**src/rtl/dbg_apb_mgr_nport.sv**
```systemverilog
// APB manager for the JTAG debug path: one debug request becomes one APB transfer
// on one of NPORT targets, with stride auto-increment, wait timeout and port-range check.
module dbg_apb_mgr_nport #(
  parameter int NPORT   = 2,
  parameter int AW      = 32,
  parameter int DW      = 48,
  parameter int TIMEOUT = 255,
  parameter int PW      = (NPORT > 1) ? $clog2(NPORT) : 1
) (
  input  logic                clk_i,
  input  logic                rst_i,
  input  logic                req_valid_i,
  output logic                req_ready_o,
  input  logic                req_write_i,
  input  logic                req_incr_i,
  input  logic [3:0]          req_stride_i,
  input  logic [PW-1:0]       req_port_i,
  input  logic [AW-1:0]       req_addr_i,
  input  logic [DW-1:0]       req_wdata_i,
  output logic                rsp_valid_o,
  output logic [DW-1:0]       rsp_rdata_o,
  output logic                rsp_err_o,
  output logic                rsp_timeout_o,
  output logic                busy_o,
  output logic [NPORT-1:0]    psel_o,
  output logic                penable_o,
  output logic                pwrite_o,
  output logic [AW-1:0]       paddr_o,
  output logic [DW-1:0]       pwdata_o,
  input  logic [NPORT*DW-1:0] prdata_i,
  input  logic [NPORT-1:0]    pready_i,
  input  logic [NPORT-1:0]    pslverr_i
);

  localparam int CW = (TIMEOUT > 1) ? $clog2(TIMEOUT) : 1;
  localparam logic [CW-1:0] TO_LAST = (TIMEOUT > 0) ? CW'(TIMEOUT - 1) : '0;

  typedef enum logic [1:0] {S_IDLE, S_SETUP, S_ACCESS} state_t;

  state_t         r_state, w_state_nxt;
  logic [PW-1:0]  r_port;
  logic [AW-1:0]  r_addr;
  logic [CW-1:0]  r_wcnt;
  logic [AW-1:0]  r_paddr;
  logic           r_pwrite;
  logic [DW-1:0]  r_pwdata;
  logic           r_rsp_valid, r_rsp_err, r_rsp_to;
  logic [DW-1:0]  r_rdata;

  logic           w_accept, w_port_ok, w_done, w_tout;
  logic [PW-1:0]  w_port_res;
  logic [AW-1:0]  w_addr_res;
  logic [NPORT-1:0] w_psel;
  logic [DW-1:0]  w_sel_rdata;
  logic           w_sel_ready, w_sel_err;

  assign w_accept   = req_valid_i & req_ready_o;
  assign w_port_res = req_incr_i ? r_port : req_port_i;
  assign w_addr_res = req_incr_i ? (r_addr + AW'(req_stride_i)) : req_addr_i;
  assign w_port_ok  = int'(w_port_res) < NPORT;

  // Explicit decode keeps an out-of-range stored index from ever selecting a slice.
  always_comb begin
    w_psel      = '0;
    w_sel_rdata = '0;
    w_sel_ready = 1'b0;
    w_sel_err   = 1'b0;
    for (int k = 0; k < NPORT; k++) begin
      if (r_port == PW'(k)) begin
        w_psel[k]   = 1'b1;
        w_sel_rdata = prdata_i[k*DW +: DW];
        w_sel_ready = pready_i[k];
        w_sel_err   = pslverr_i[k];
      end
    end
  end

  always_ff @(posedge clk_i) begin
    if (rst_i) r_state <= S_IDLE;
    else       r_state <= w_state_nxt;
  end

  always_comb begin
    w_state_nxt = r_state;
    w_done      = 1'b0;
    w_tout      = 1'b0;
    req_ready_o = 1'b0;
    busy_o      = 1'b1;
    psel_o      = w_psel;
    penable_o   = 1'b0;
    case (r_state)
      S_IDLE: begin
        req_ready_o = ~rst_i;
        busy_o      = 1'b0;
        psel_o      = '0;
        if (w_accept && w_port_ok) w_state_nxt = S_SETUP;
      end
      S_SETUP: w_state_nxt = S_ACCESS;
      S_ACCESS: begin
        penable_o = 1'b1;
        if (w_sel_ready) begin
          w_state_nxt = S_IDLE;
          w_done      = 1'b1;
        end else if (TIMEOUT != 0 && r_wcnt == TO_LAST) begin
          w_state_nxt = S_IDLE;
          w_tout      = 1'b1;
        end
      end
      default: begin
        w_state_nxt = S_IDLE;
        psel_o      = '0;
      end
    endcase
  end

  // Bus-side copies load only when a real transfer starts, so they hold through IDLE.
  always_ff @(posedge clk_i) begin
    if (rst_i) begin
      r_port      <= '0;
      r_addr      <= '0;
      r_wcnt      <= '0;
      r_paddr     <= '0;
      r_pwrite    <= 1'b0;
      r_pwdata    <= '0;
      r_rsp_valid <= 1'b0;
      r_rsp_err   <= 1'b0;
      r_rsp_to    <= 1'b0;
      r_rdata     <= '0;
    end else begin
      r_rsp_valid <= 1'b0;
      r_wcnt      <= (r_state == S_ACCESS && w_state_nxt == S_ACCESS) ? r_wcnt + 1'b1 : '0;
      if (w_accept) begin
        r_port <= w_port_res;
        r_addr <= w_addr_res;
        if (w_port_ok) begin
          r_paddr  <= w_addr_res;
          r_pwrite <= req_write_i;
          r_pwdata <= req_wdata_i;
        end else begin
          r_rsp_valid <= 1'b1;
          r_rsp_err   <= 1'b1;
          r_rsp_to    <= 1'b0;
        end
      end
      if (w_done) begin
        r_rsp_valid <= 1'b1;
        r_rsp_err   <= w_sel_err;
        r_rsp_to    <= 1'b0;
        if (!r_pwrite) r_rdata <= w_sel_rdata;
      end
      if (w_tout) begin
        r_rsp_valid <= 1'b1;
        r_rsp_err   <= 1'b1;
        r_rsp_to    <= 1'b1;
      end
    end
  end

  assign rsp_valid_o   = r_rsp_valid;
  assign rsp_rdata_o   = r_rdata;
  assign rsp_err_o     = r_rsp_err;
  assign rsp_timeout_o = r_rsp_to;
  assign paddr_o       = r_paddr;
  assign pwrite_o      = r_pwrite;
  assign pwdata_o      = r_pwdata;

endmodule

```
**config.mk**
```make
export PLATFORM = ihp-sg13g2
export DESIGN_NAME = dbg_apb_mgr_nport
export DESIGN_NICKNAME = d
export VERILOG_FILES = /design/src/rtl/dbg_apb_mgr_nport.sv
export SDC_FILE = /design/constraint.sdc
export NUM_CORES = 1
export LEC_CHECK = 0
export BUFFER_PORTS_ARGS = -buffer_cell sg13g2_buf_2
export CAP_MARGIN = 20
export CELL_PAD_IN_SITES_DETAIL_PLACEMENT = 1
export CELL_PAD_IN_SITES_GLOBAL_PLACEMENT = 2
export CORE_ASPECT_RATIO = 1.75
export CORE_MARGIN = 20
export CORE_UTILIZATION = 25
export CTS_CLUSTER_DIAMETER = 120
export DETAILED_ROUTE_END_ITERATION = 8
export PLACE_DENSITY_LB_ADDON = 0.1
export SYNTH_ARGS = -nofsm -noshare
export SYNTH_HDL_FRONTEND = slang
export SYNTH_SLANG_ARGS = --single-unit
```
**constraint.sdc**
```tcl
create_clock -name clk_i -period 1.8 [get_ports clk_i]
set_clock_uncertainty 0.05 [all_clocks]
set_input_delay 0.09 -clock clk_i [delete_from_list [all_inputs] [get_ports clk_i]]
set_output_delay 0.09 -clock clk_i [all_outputs]
set_load 0.05 [all_outputs]
```
**ihp-sg13g2_excerpts/config.mk**
```make
# Excerpt of ihp-sg13g2/config.mk
# A value set with ?= is a default, which the design's own settings replace.
export DONT_USE_CELLS += \
sg13g2_lgcp_1 \
sg13g2_sighold \
sg13g2_slgcp_1 \
sg13g2_dfrbp_2
export IO_PLACER_V ?= Metal2
export IO_PLACER_H ?= Metal3
export MIN_ROUTING_LAYER    ?= Metal2
export MAX_ROUTING_LAYER    ?= Metal5
```
**ihp-sg13g2_excerpts/tech.lef**
```lef
# Excerpt of ihp-sg13g2/lef/sg13g2_tech.lef
LAYER Metal2
  TYPE ROUTING ;
  DIRECTION VERTICAL ;
  PITCH 0.48 ;
  WIDTH 0.20 ;
END Metal2
LAYER Metal3
  TYPE ROUTING ;
  DIRECTION HORIZONTAL ;
  PITCH 0.42 ;
  WIDTH 0.20 ;
END Metal3
LAYER Metal4
  TYPE ROUTING ;
  DIRECTION VERTICAL ;
  PITCH 0.48 ;
  WIDTH 0.20 ;
END Metal4
LAYER Metal5
  TYPE ROUTING ;
  DIRECTION HORIZONTAL ;
  PITCH 0.42 ;
  WIDTH 0.20 ;
END Metal5
# Excerpt of ihp-sg13g2/lef/sg13g2_stdcell.lef
SITE CoreSite
  CLASS CORE ;
  SIZE 0.48 BY 3.78 ;
END CoreSite
```
**ihp-sg13g2_excerpts/setRC.tcl**
```tcl
# Excerpt of ihp-sg13g2/setRC.tcl
# kohm/um and pF/um, for estimates until the routed wires are extracted.
set_layer_rc -layer Metal2 -resistance 2.53519E-03 -capacitance 1.69121E-04
set_layer_rc -layer Metal3 -resistance 1.54329E-03 -capacitance 1.82832E-04
set_layer_rc -layer Metal4 -resistance 6.31424E-04 -capacitance 1.66454E-04
set_layer_rc -layer Metal5 -resistance 6.84051E-04 -capacitance 8.57431E-05
set_wire_rc -signal -resistance 2.07259E-03 -capacitance 1.73072E-04
set_wire_rc -clock -resistance 2.48603E-03 -capacitance 1.44812E-04
```
**ihp-sg13g2_excerpts/cells.lib**
```liberty
/* An excerpt, not the whole library; the values are those that the flow read. It holds, for a
   selection of cell families, the type with the most instances after synthesis (run 1). It also
   covers part of the worst setup path after synthesis (run 1). Delay tables are given for some arcs
   of that path. Further tables are examples, with their first few index points only. Other cells,
   attributes and tables are omitted. */
/* ihp-sg13g2/lib/sg13g2_stdcell_typ_1p20V_25C.lib */
library (sg13g2_stdcell_typ_1p20V_25C) {
  delay_model : table_lookup;
  capacitive_load_unit (1,pf);
  leakage_power_unit : "1pW";
  time_unit : "1ns";
  voltage_unit : "1V";
  input_threshold_pct_fall : 50;
  input_threshold_pct_rise : 50;
  nom_temperature : 25;
  nom_voltage : 1.2;
  output_threshold_pct_fall : 50;
  output_threshold_pct_rise : 50;
  slew_lower_threshold_pct_fall : 20;
  slew_lower_threshold_pct_rise : 20;
  slew_upper_threshold_pct_fall : 80;
  slew_upper_threshold_pct_rise : 80;
  operating_conditions (sg13g2_stdcell_typ_1p20V_25C) {
    process : 1;
    temperature : 25;
    voltage : 1.2;
  }
  lu_table_template (TIMING_DELAY_7x7ds1) {
    variable_1 : input_net_transition;
    variable_2 : total_output_net_capacitance;
  }
  power_lut_template (passive_POWER_7x1ds1) {
    variable_1 : input_transition_time;
  }
  cell (sg13g2_a21oi_1) {
    area : 9.072;
    cell_leakage_power : 114.477;
    pin (Y) {
      direction : "output";
      function : "!((A1*A2)+B1)";
    }
    pin (A1) {
      direction : "input";
      capacitance : 0.00301392;
    }
    pin (A2) {
      direction : "input";
      capacitance : 0.00304949;
    }
    pin (B1) {
      direction : "input";
      capacitance : 0.00287829;
    }
  }
  cell (sg13g2_buf_4) {
    area : 14.5152;
    pin (X) {
      direction : "output";
      function : "A";
      timing () {
        related_pin : "A";
        timing_sense : positive_unate;
        timing_type : combinational;
        cell_rise (TIMING_DELAY_7x7ds1) {
          index_1 ("0.0186, 0.0966, 0.174, 0.3294, 0.6408, 1.263, 2.5074");
          index_2 ("0.001, 0.0936, 0.156, 0.2592, 0.432, 0.72, 1.2");
          values ( \
            "0.0708627, 0.146472, 0.190494, 0.262318, 0.382614, 0.582578, 0.915767", \
            "0.112562, 0.189354, 0.233147, 0.305124, 0.425221, 0.625319, 0.958699", \
            "0.142069, 0.221334, 0.264958, 0.336668, 0.456993, 0.657009, 0.989728", \
            "0.186016, 0.270647, 0.313167, 0.384914, 0.504516, 0.704125, 1.03711", \
            "0.250398, 0.343617, 0.387176, 0.458528, 0.576566, 0.774763, 1.10751", \
            "0.343592, 0.452729, 0.497676, 0.567669, 0.685707, 0.882699, 1.21466", \
            "0.476174, 0.609273, 0.659483, 0.731131, 0.84833, 1.04444, 1.3752" \
          );
        }
      }
    }
    pin (A) {
      direction : "input";
      capacitance : 0.00370215;
    }
  }
  cell (sg13g2_dfrbpq_1) {
    area : 48.9888;
    cell_leakage_power : 510.516;
    pin (Q) {
      direction : "output";
      function : "IQ";
    }
    pin (CLK) {
      direction : "input";
      capacitance : 0.00276968;
      internal_power () {
        rise_power (passive_POWER_7x1ds1) {
          index_1 ("0.0186, 0.0966, 0.174");
          values ( \
            "0.0110468, 0.0106605, 0.0106869" \
          );
        }
      }
    }
    pin (D) {
      direction : "input";
      capacitance : 0.00141962;
    }
    pin (RESET_B) {
      direction : "input";
      capacitance : 0.00508666;
    }
    ff (IQ,IQN) {
      clear : "RESET_B'";
      clocked_on : "CLK";
      next_state : "D";
    }
  }
  cell (sg13g2_nand2_1) {
    area : 7.2576;
    cell_leakage_power : 81.2456;
    pin (Y) {
      direction : "output";
      function : "!(A*B)";
    }
    pin (A) {
      direction : "input";
      capacitance : 0.00288593;
    }
    pin (B) {
      direction : "input";
      capacitance : 0.00297812;
    }
  }
  cell (sg13g2_nor3_1) {
    area : 9.072;
    pin (Y) {
      direction : "output";
      function : "!(A+B+C)";
      timing () {
        related_pin : "A";
        timing_sense : negative_unate;
        timing_type : combinational;
        cell_rise (TIMING_DELAY_7x7ds1) {
          index_1 ("0.0186, 0.0966, 0.174, 0.3294, 0.6408, 1.263, 2.5074");
          index_2 ("0.001, 0.0234, 0.039, 0.0648, 0.108, 0.18, 0.3");
          values ( \
            "0.0767666, 0.275602, 0.412142, 0.637529, 1.01487, 1.64369, 2.69153", \
            "0.10234, 0.302984, 0.439952, 0.666129, 1.04405, 1.67329, 2.72087", \
            "0.117871, 0.324683, 0.461865, 0.68812, 1.06613, 1.6956, 2.74491", \
            "0.138629, 0.36402, 0.503558, 0.730314, 1.10864, 1.73853, 2.78774", \
            "0.162883, 0.429912, 0.579687, 0.813857, 1.19485, 1.82446, 2.87327", \
            "0.189889, 0.530382, 0.701577, 0.958264, 1.3575, 1.99605, 3.04455", \
            "0.23146, 0.67351, 0.885641, 1.18532, 1.63072, 2.31122, 3.38852" \
          );
        }
      }
    }
    pin (A) {
      direction : "input";
      capacitance : 0.00301098;
    }
    pin (B) {
      direction : "input";
      capacitance : 0.00302226;
    }
    pin (C) {
      direction : "input";
      capacitance : 0.00289876;
    }
  }
  cell (sg13g2_o21ai_1) {
    area : 9.072;
    cell_leakage_power : 126.64;
    pin (Y) {
      direction : "output";
      function : "!((A1+A2)*B1)";
    }
    pin (A1) {
      direction : "input";
      capacitance : 0.00337155;
    }
    pin (A2) {
      direction : "input";
      capacitance : 0.0033406;
    }
    pin (B1) {
      direction : "input";
      capacitance : 0.00320963;
    }
  }
}
```
Cells and area after synthesis (run 1), for the excerpt's cell types.
Instances and area: nand2_1 (count 176, area of all instances 1277.3 sq um); dfrbpq_1 (count 143, area of all instances 7005.4 sq um); o21ai_1 (count 127, area of all instances 1152.1 sq um); a21oi_1 (count 85, area of all instances 771.1 sq um); nor3_1 (count 26, area of all instances 235.9 sq um); buf_4 (count 3, area of all instances 43.5 sq um); types not in the excerpt (30) (count 377, area of all instances 3663.0 sq um); all cells (count 937, area of all instances 14148.4 sq um).

Slew, load and delay along the worst setup path after synthesis (run 1). Ideal clock, no wire load.

Path kind: flip-flop to flip-flop. Clock arrival at the launching flip-flop: 0.0000 ns.

Arc by arc: dfrbpq_1 (timing arc CLK->Q, transitions rise->fall, input slew 0.0000 ns, load 0.0106 pF, arc delay 0.1689 ns, arrival at the output 0.1689 ns); nor3_1 (timing arc A->Y, transitions fall->rise, input slew 0.0422 ns, load 0.0560 pF, arc delay 0.5688 ns, arrival at the output 0.7377 ns); nand2_2 (timing arc B->Y, transitions rise->fall, input slew 0.7157 ns, load 0.0163 pF, arc delay 0.1918 ns, arrival at the output 0.9295 ns); inv_2 (timing arc A->Y, transitions fall->rise, input slew 0.1417 ns, load 0.0098 pF, arc delay 0.0589 ns, arrival at the output 0.9884 ns); buf_4 (timing arc A->X, transitions rise->rise, input slew 0.0482 ns, load 0.0286 pF, arc delay 0.1093 ns, arrival at the output 1.0977 ns); buf_2 (timing arc A->X, transitions rise->rise, input slew 0.0463 ns, load 0.0276 pF, arc delay 0.1104 ns, arrival at the output 1.2081 ns); buf_2 (timing arc A->X, transitions rise->rise, input slew 0.0674 ns, load 0.0312 pF, arc delay 0.1262 ns, arrival at the output 1.3343 ns); a21oi_1 (timing arc A1->Y, transitions rise->fall, input slew 0.0747 ns, load 0.0030 pF, arc delay 0.0699 ns, arrival at the output 1.4042 ns); nor3_1 (timing arc B->Y, transitions fall->rise, input slew 0.0482 ns, load 0.0014 pF, arc delay 0.0845 ns, arrival at the output 1.4888 ns).

Arrival: 1.4888 ns. Data required time: 1.6206 ns. Slack: 0.1319 ns.

==> out/qor.txt, run 1 <==
Status: finished, violations left
Failing checks: fanout limit
Unrepaired setup endpoints after global routing: false
Grt ovf: 0
Antenna violations before repair: 0
Critical-path cell list: and4_1 > nand4_1 > nor4_2 > mux2_1 > o21ai_1
Wire length on Metal3: 22810 µm
Area of the multi-input gates: 0.006321 mm²
Die X: 219.8 µm
Routability congestion estimate: 0.5827
Placed cell area: 0.01823 mm²
Critical Path Fanout Max: 6
FF/Latch Area: 0.007005 mm²
Final min period: 1.572 ns
Nets: 1749
CP required: 1.91 ns
Cell area after layout: 0.02173 mm²
Top-count cell post-synth: nand2_1
Worst skew pair latency: 0.30 ns
Slew HR: 86.88%
Mapped Area: 0.01415 mm²
Largest net degree at the start of global routing: 17
Area grow syn2layout: 53.56%
WP buf/inv: 0
Slew Viols, Final: 0
CP Class: flip-flop to flip-flop
Max_cap viols: 0
First-pass GRT wire length: 65730 µm
Die Ht: 354.7 µm
Cell family with most CP delay: simple AND/OR/NAND/NOR gates
Share of layout cells above drive strength 1: 24.94%
CP max stage cell: nor4_2
Drt drc: 0
Core area: 0.05564 mm²
Hold WC Path Type: input port to flip-flop
Tap cell count: 0
Synthesized instance count: 937
Number of distinct library cells after synthesis: 36
Total track usage: 7.543%
Yosys warning total: 1
Share of the synthesized area in the top cell type: 49.51%
Crit path largest cell delay: 0.35 ns
Worst-Margin Slew: 0.3289 ns
Detailed Place HPWL: 36460 µm
Register area share after synthesis: 49.51%
CTS tree: done
Initial Util: 25.43%
Vias: 8032
Longest Clk Path Bufs: 3
LEAKAGE: 2120 nW
Avg WL per Cell: 28.31 µm
Inserted Diodes: 0
CTS Buf Count: 49
Wl on Metal2: 21560 µm
IO Count: 327
Max-fanout violation count: 1
Root buf cell: buf_16
Overall power: 11.07 mW
DRT Pass-1 Iters: 4
Main synth FF type: dfrbpq_1
Std cell rows: 82
DR WL Metal4: 134 µm
CTS Sinks: 143
Setup TNS: 0 ns
Clock Pin Slew Worst Setup and Hold Paths: 0.02 ns
Synth Register Bits: 143
Power Density: 509.4 mW/mm²
Die area: 0.07797 mm²
Vias in the first global route: 9075
Top cells by area, synth: dfrbpq_1, nand2_1, o21ai_1, a21oi_1, nor2_1
Largest area contributor in the netlist: dfrbpq_1
Final core occ: 39.05%
Endpoints failing hold: 0
Top cells by count, synth: nand2_1, dfrbpq_1, o21ai_1
H-tree depth: 5
Fmax: 636.2 MHz
Worst vdd ir: 9.307 mV
Worst endpoint data arrival time: 1.69 ns
Vias/cell: 5.109
Final WL: 44510 µm
ANT nets after route: 0
Port Buffers: 326
Drt initial violations: 308
Filler cell count: 4067
Final period util: 87.32%
Synth Area per Inst: 15.10 µm²
Final setup violation count: 0
CP Capture Type: flip-flop
Crit start category: flip-flop
==> metal layers <==
| layer | vias to the layer above | part of all wire [%] | GRT usage [%] |
|---|---|---|---|
| Metal3 | 27 | 51 | 13.55 |
| Metal5 | - | 0 | 0 |
| Metal1 | 4421 | - | - |
| Metal4 | 0 | 0.30 | 0 |
| Metal2 | 3584 | 48 | 16.90 |
==> flip-flops by register name, indices dropped and copies added (netlist names), 2 cells and up <==
signal / count
pwdata_o: 48
rsp_rdata_o: 48
r_state: 2
r_wcnt: 8
paddr_o: 32
==> cell type report <==
class | count | area share, %
clock buffer | 49 | 10.23
clock inverter | 15 | 0.3758
inverter | 14 | 0.3591
multi-input combinational | 701 | 29.09
sequential | 143 | 32.24
tie | 143 | 4.777
timing repair buffer | 507 | 22.92
==> path summary, 6_finish.rpt <==
| check | from | end | slack (ns) | depth (start not counted) |
|---|---|---|---|---|
| worst max-delay path | paddr_o[13]$_SDFFE_PP0P_ | paddr_o[31]$_SDFFE_PP0P_ | 0.23 | 5 |
| worst min register to register | pwdata_o[9]$_SDFFE_PP0P_ | pwdata_o[9]$_SDFFE_PP0P_ | 0.24 | 2 |
| worst max register to register | paddr_o[13]$_SDFFE_PP0P_ | paddr_o[31]$_SDFFE_PP0P_ | 0.23 | 5 |
| worst min-delay path | prdata_i[41] | rsp_rdata_o[41]$_SDFFE_PP0P_ | 0.04 | 5 |
==> cell usage in the layout, fill, tap and decap left out, types with 2 or more instances in the layout <==
cell | synthesis | layout
dlygate4sd3_1 | 0 | 73
inv_1 | 13 | 28
nand4_1 | 11 | 11
nand2_1 | 176 | 176
xnor2_1 | 3 | 3
nand2_2 | 3 | 3
or3_1 | 5 | 5
o21ai_1 | 127 | 127
nor2_1 | 80 | 80
nand3b_1 | 4 | 4
a221oi_1 | 9 | 9
buf_8 | 7 | 2
nand2b_1 | 10 | 10
nor4_2 | 2 | 2
tiehi | 1 | 143
nor3_1 | 26 | 26
dfrbpq_1 | 143 | 143
a22oi_1 | 8 | 8
and3_1 | 12 | 12
nor4_1 | 6 | 6
and4_1 | 6 | 6
nor2b_1 | 11 | 11
or2_1 | 5 | 5
buf_2 | 19 | 330
a21oi_1 | 85 | 85
a21o_1 | 5 | 5
xor2_1 | 6 | 6
nand3_1 | 30 | 30
a21oi_2 | 2 | 2
and2_1 | 55 | 55
buf_16 | 0 | 49
mux2_1 | 11 | 11
buf_1 | 49 | 101
==> stage by stage <==
step | std cells | hold slack, ns | worst slack [ns]
2_1_floorplan | 1079 | 0.1356 | 0.1319
3_3_place_gp | 1435 | 0.2004 | 0.2615
3_5_place_dp | 1435 | 0.2045 | 0.2251
4_1_cts | 1572 | 0.001481 | 0.2106
5_1_grt | 1572 | 0.01634 | 0.06040
6_report | 1572 | 0.03958 | 0.2282
==> what timing repair did <==
action,CTS,global route
gates resized for setup,0,0
endpoints found under the hold margin,73,0
hold buffers,73,0
setup buffers,0,0
setup endpoints to repair,0,0
==> worst register-to-register path, delay by kind of cell, from the launching register on <==
family	cells	stage delay, ns
AND/OR/NAND/NOR	3	0.89
flip-flops	1	0.23
multiplexers	1	0.23
AO/OA/AOI/OAI	1	0.04
==> cells by family (layout without fill, tap and decap cells) <==
kind of cell,count (synthesis),in the layout,share of synthesized area (%)
AND/OR/NAND/NOR,445,445,26.56
AO/OA/AOI/OAI,236,236,15.78
multiplexers,11,11,1.411
other,1,143,0.05130
buffers and inverters,92,585,5.758
flip-flops,143,143,49.51
XOR/XNOR,9,9,0.9233
==> power breakdown <==
part | internal (mW) | switching (mW)
logic | 0.418 | 0.665
clock network | 3.96 | 1.43
registers | 4.52 | 0.0728
(Power assumes the default switching activity.)
==> run 2: changes to the inputs <==
--- a/config.mk
+++ b/config.mk
@@ -9,7 +9,7 @@
 export CAP_MARGIN = 20
 export CELL_PAD_IN_SITES_DETAIL_PLACEMENT = 1
 export CELL_PAD_IN_SITES_GLOBAL_PLACEMENT = 2
-export CORE_ASPECT_RATIO = 1.75
+export CORE_ASPECT_RATIO = 0.8
 export CORE_MARGIN = 20
 export CORE_UTILIZATION = 25
 export CTS_CLUSTER_DIAMETER = 120
==> run 2 against run 1 <==
  * The run still ends with fanout limit unresolved
  * Combinational power increased by 14%
  * Sequential share of layout area decreased by 1.3 points
  * Non-clock buffer count increased by 106
  * First-iteration DRC count decreased by 8.4%
  * Die area decreased by 0.81%
  * Routed wire length increased by 4.1%
  * Critical endpoint is now rsp_rdata_o[5]$_SDFFE_PP0P_
  * Highest routed layer unchanged
==> out/qor.txt, run 2 (synthesized netlist as in run 1, its figures left out) <==
Final min period: 1.642 ns
Crit start category: flip-flop
Root buf cell: buf_8
Detailed Place HPWL: 36290 µm
Setup TNS: 0 ns
Status: finished, violations left
Vias/cell: 5.054
Area grow syn2layout: 60.22%
CP required: 1.99 ns
Switching power: 1.979 mW
Failing checks: fanout limit
Std cell rows: 55
Placed cell area: 0.01828 mm²
Die area: 0.07734 mm²
H-tree depth: 5
Worst endpoint data arrival time: 1.83 ns
DRT Pass-1 Iters: 4
Inserted Diodes: 0
Critical Path Fanout Max: 8
Most frequent cells in the layout: buf_2, nand2_1, dlygate4sd3_1
Worst-Margin Slew: 0.3000 ns
Avg WL per Cell: 27.60 µm
Worst skew pair latency: 0.37 ns
Tap cell count: 0
LEAKAGE: 2049 nW
Initial Util: 25.64%
Routability congestion estimate: 0.5627
Largest net degree at the start of global routing: 17
Hold WC Path Type: input port to flip-flop
Slew HR: 88.04%
Drt initial violations: 282
Comb power frac: 12.7%
Worst vdd ir: 6.349 mV
Grt ovf: 0
Endpoints failing hold: 0
CTS Sinks: 143
Vias in the first global route: 9306
Clock share of power: 40.1%
Longest Clk Path Bufs: 3
Drt drc: 0
ANT nets after route: 0
Port Buffers: 326
Total track usage: 7.700%
CP Class: flip-flop to flip-flop
Core area: 0.05519 mm²
Sequential share of power: 47.2%
Final period util: 91.24%
Final WL: 46320 µm
Share of layout cells above drive strength 1: 23.72%
Sw frac: 20.41%
Max_cap viols: 0
Nets: 1855
Most common cell after layout, fill and taps aside: buf_2
Die X: 306.0 µm
Fmax: 608.9 MHz
Slew Viols, Final: 0
Max-fanout violation count: 1
CP Capture Type: flip-flop
CTS tree: done
Die Ht: 252.8 µm
First-pass GRT wire length: 68460 µm
Unrepaired setup endpoints after global routing: false
Antenna violations before repair: 0
Cell area after layout: 0.02267 mm²
Clock Pin Slew Worst Setup and Hold Paths: 0.03 ns
Power Density: 427.8 mW/mm²
Final setup violation count: 0
IO Count: 327
CTS Buf Count: 49
Vias: 8480
Int Power: 7.716 mW
[run 2: cell count changes in the layout (fill, tap and decap cells not counted), sizes merged]
cell,previous run,this run
buf,483,492
dlygate4sd3,73,170
[run 2: metal layers]
layer | vias to the layer above | part of all wire, % | wire length (µm) | global-route usage, %
Metal5 | - | 0 | 0 | 0
Metal4 | 0 | 0.81 | 375 | 0
Metal3 | 45 | 43 | 19760 | 12.20
Metal2 | 3812 | 57 | 26180 | 19.30
Metal1 | 4623 | - | - | -
[run 2: final cells by class]
cell class	count	area, µm²
fill	3942	32520
multi-input combinational	701	6327
inverter	14	78.02
tie	143	1038
sequential	143	7005
timing repair buffer	613	6635
clock inverter	15	81.65
clock buffer	49	1504
[run 2: path summary, 6_finish.rpt]
path / from / endpoint / slack [ns] / depth (start not counted)
setup / recovery: r_port$_SDFFE_PP0P_ / rsp_rdata_o[5]$_SDFFE_PP0P_ / 0.16 / 10
hold / removal: prdata_i[80] / rsp_rdata_o[32]$_SDFFE_PP0P_ / 0.02 / 6
setup reg to reg: r_port$_SDFFE_PP0P_ / rsp_rdata_o[5]$_SDFFE_PP0P_ / 0.16 / 10
hold reg to reg: pwdata_o[20]$_SDFFE_PP0P_ / pwdata_o[20]$_SDFFE_PP0P_ / 0.24 / 2
[run 2: power groups by stage]
| stage | Clock [mW] | Combinational (mW) | Sequential, mW |
|---|---|---|---|
| 2_1_floorplan | 0 | 0.341 | 4.85 |
| 3_3_place_gp | 0 | 0.992 | 4.62 |
| 3_5_place_dp | 0 | 0.992 | 4.62 |
| 4_1_cts | 3.98 | 1.24 | 4.58 |
| 5_1_grt | 4.14 | 1.34 | 4.59 |
| 6_report | 3.89 | 1.23 | 4.58 |
[run 2: worst max-delay path, cell delays in order, from the launching register on]
cell           delay, ns
dfrbpq_1            0.21
buf_2               0.14
buf_2               0.15
buf_1               0.14
buf_1               0.15
and2_1              0.11
a21oi_1             0.03
dlygate4sd3_1       0.39
nand2_1             0.05
o21ai_1             0.05
nor2_1              0.06
[run 2: through the flow]
step | util, % | power (mW) | std cells | hold WS [ns] | setup slack [ns]
final | 41.08 | 9.697 | 1678 | 0.02315 | 0.1576
after global routing | 41.08 | 10.07 | 1678 | 0.001700 | 0.01621
after CTS | 41.03 | 9.800 | 1676 | 0.0003376 | 0.04734
after detailed placement | 33.13 | 5.612 | 1442 | 0.2031 | 0.1754
after global placement | 33.13 | 5.608 | 1442 | 0.2009 | 0.2059
after floorplan | - | 5.192 | 1079 | 0.1356 | 0.1319
[run 2: repair_timing]
action                     CTS  global route
hold buffers               170             0
hold endpoints to repair   129             0
setup buffers                0             2
setup endpoints to repair    0            15
resized for setup            0             4
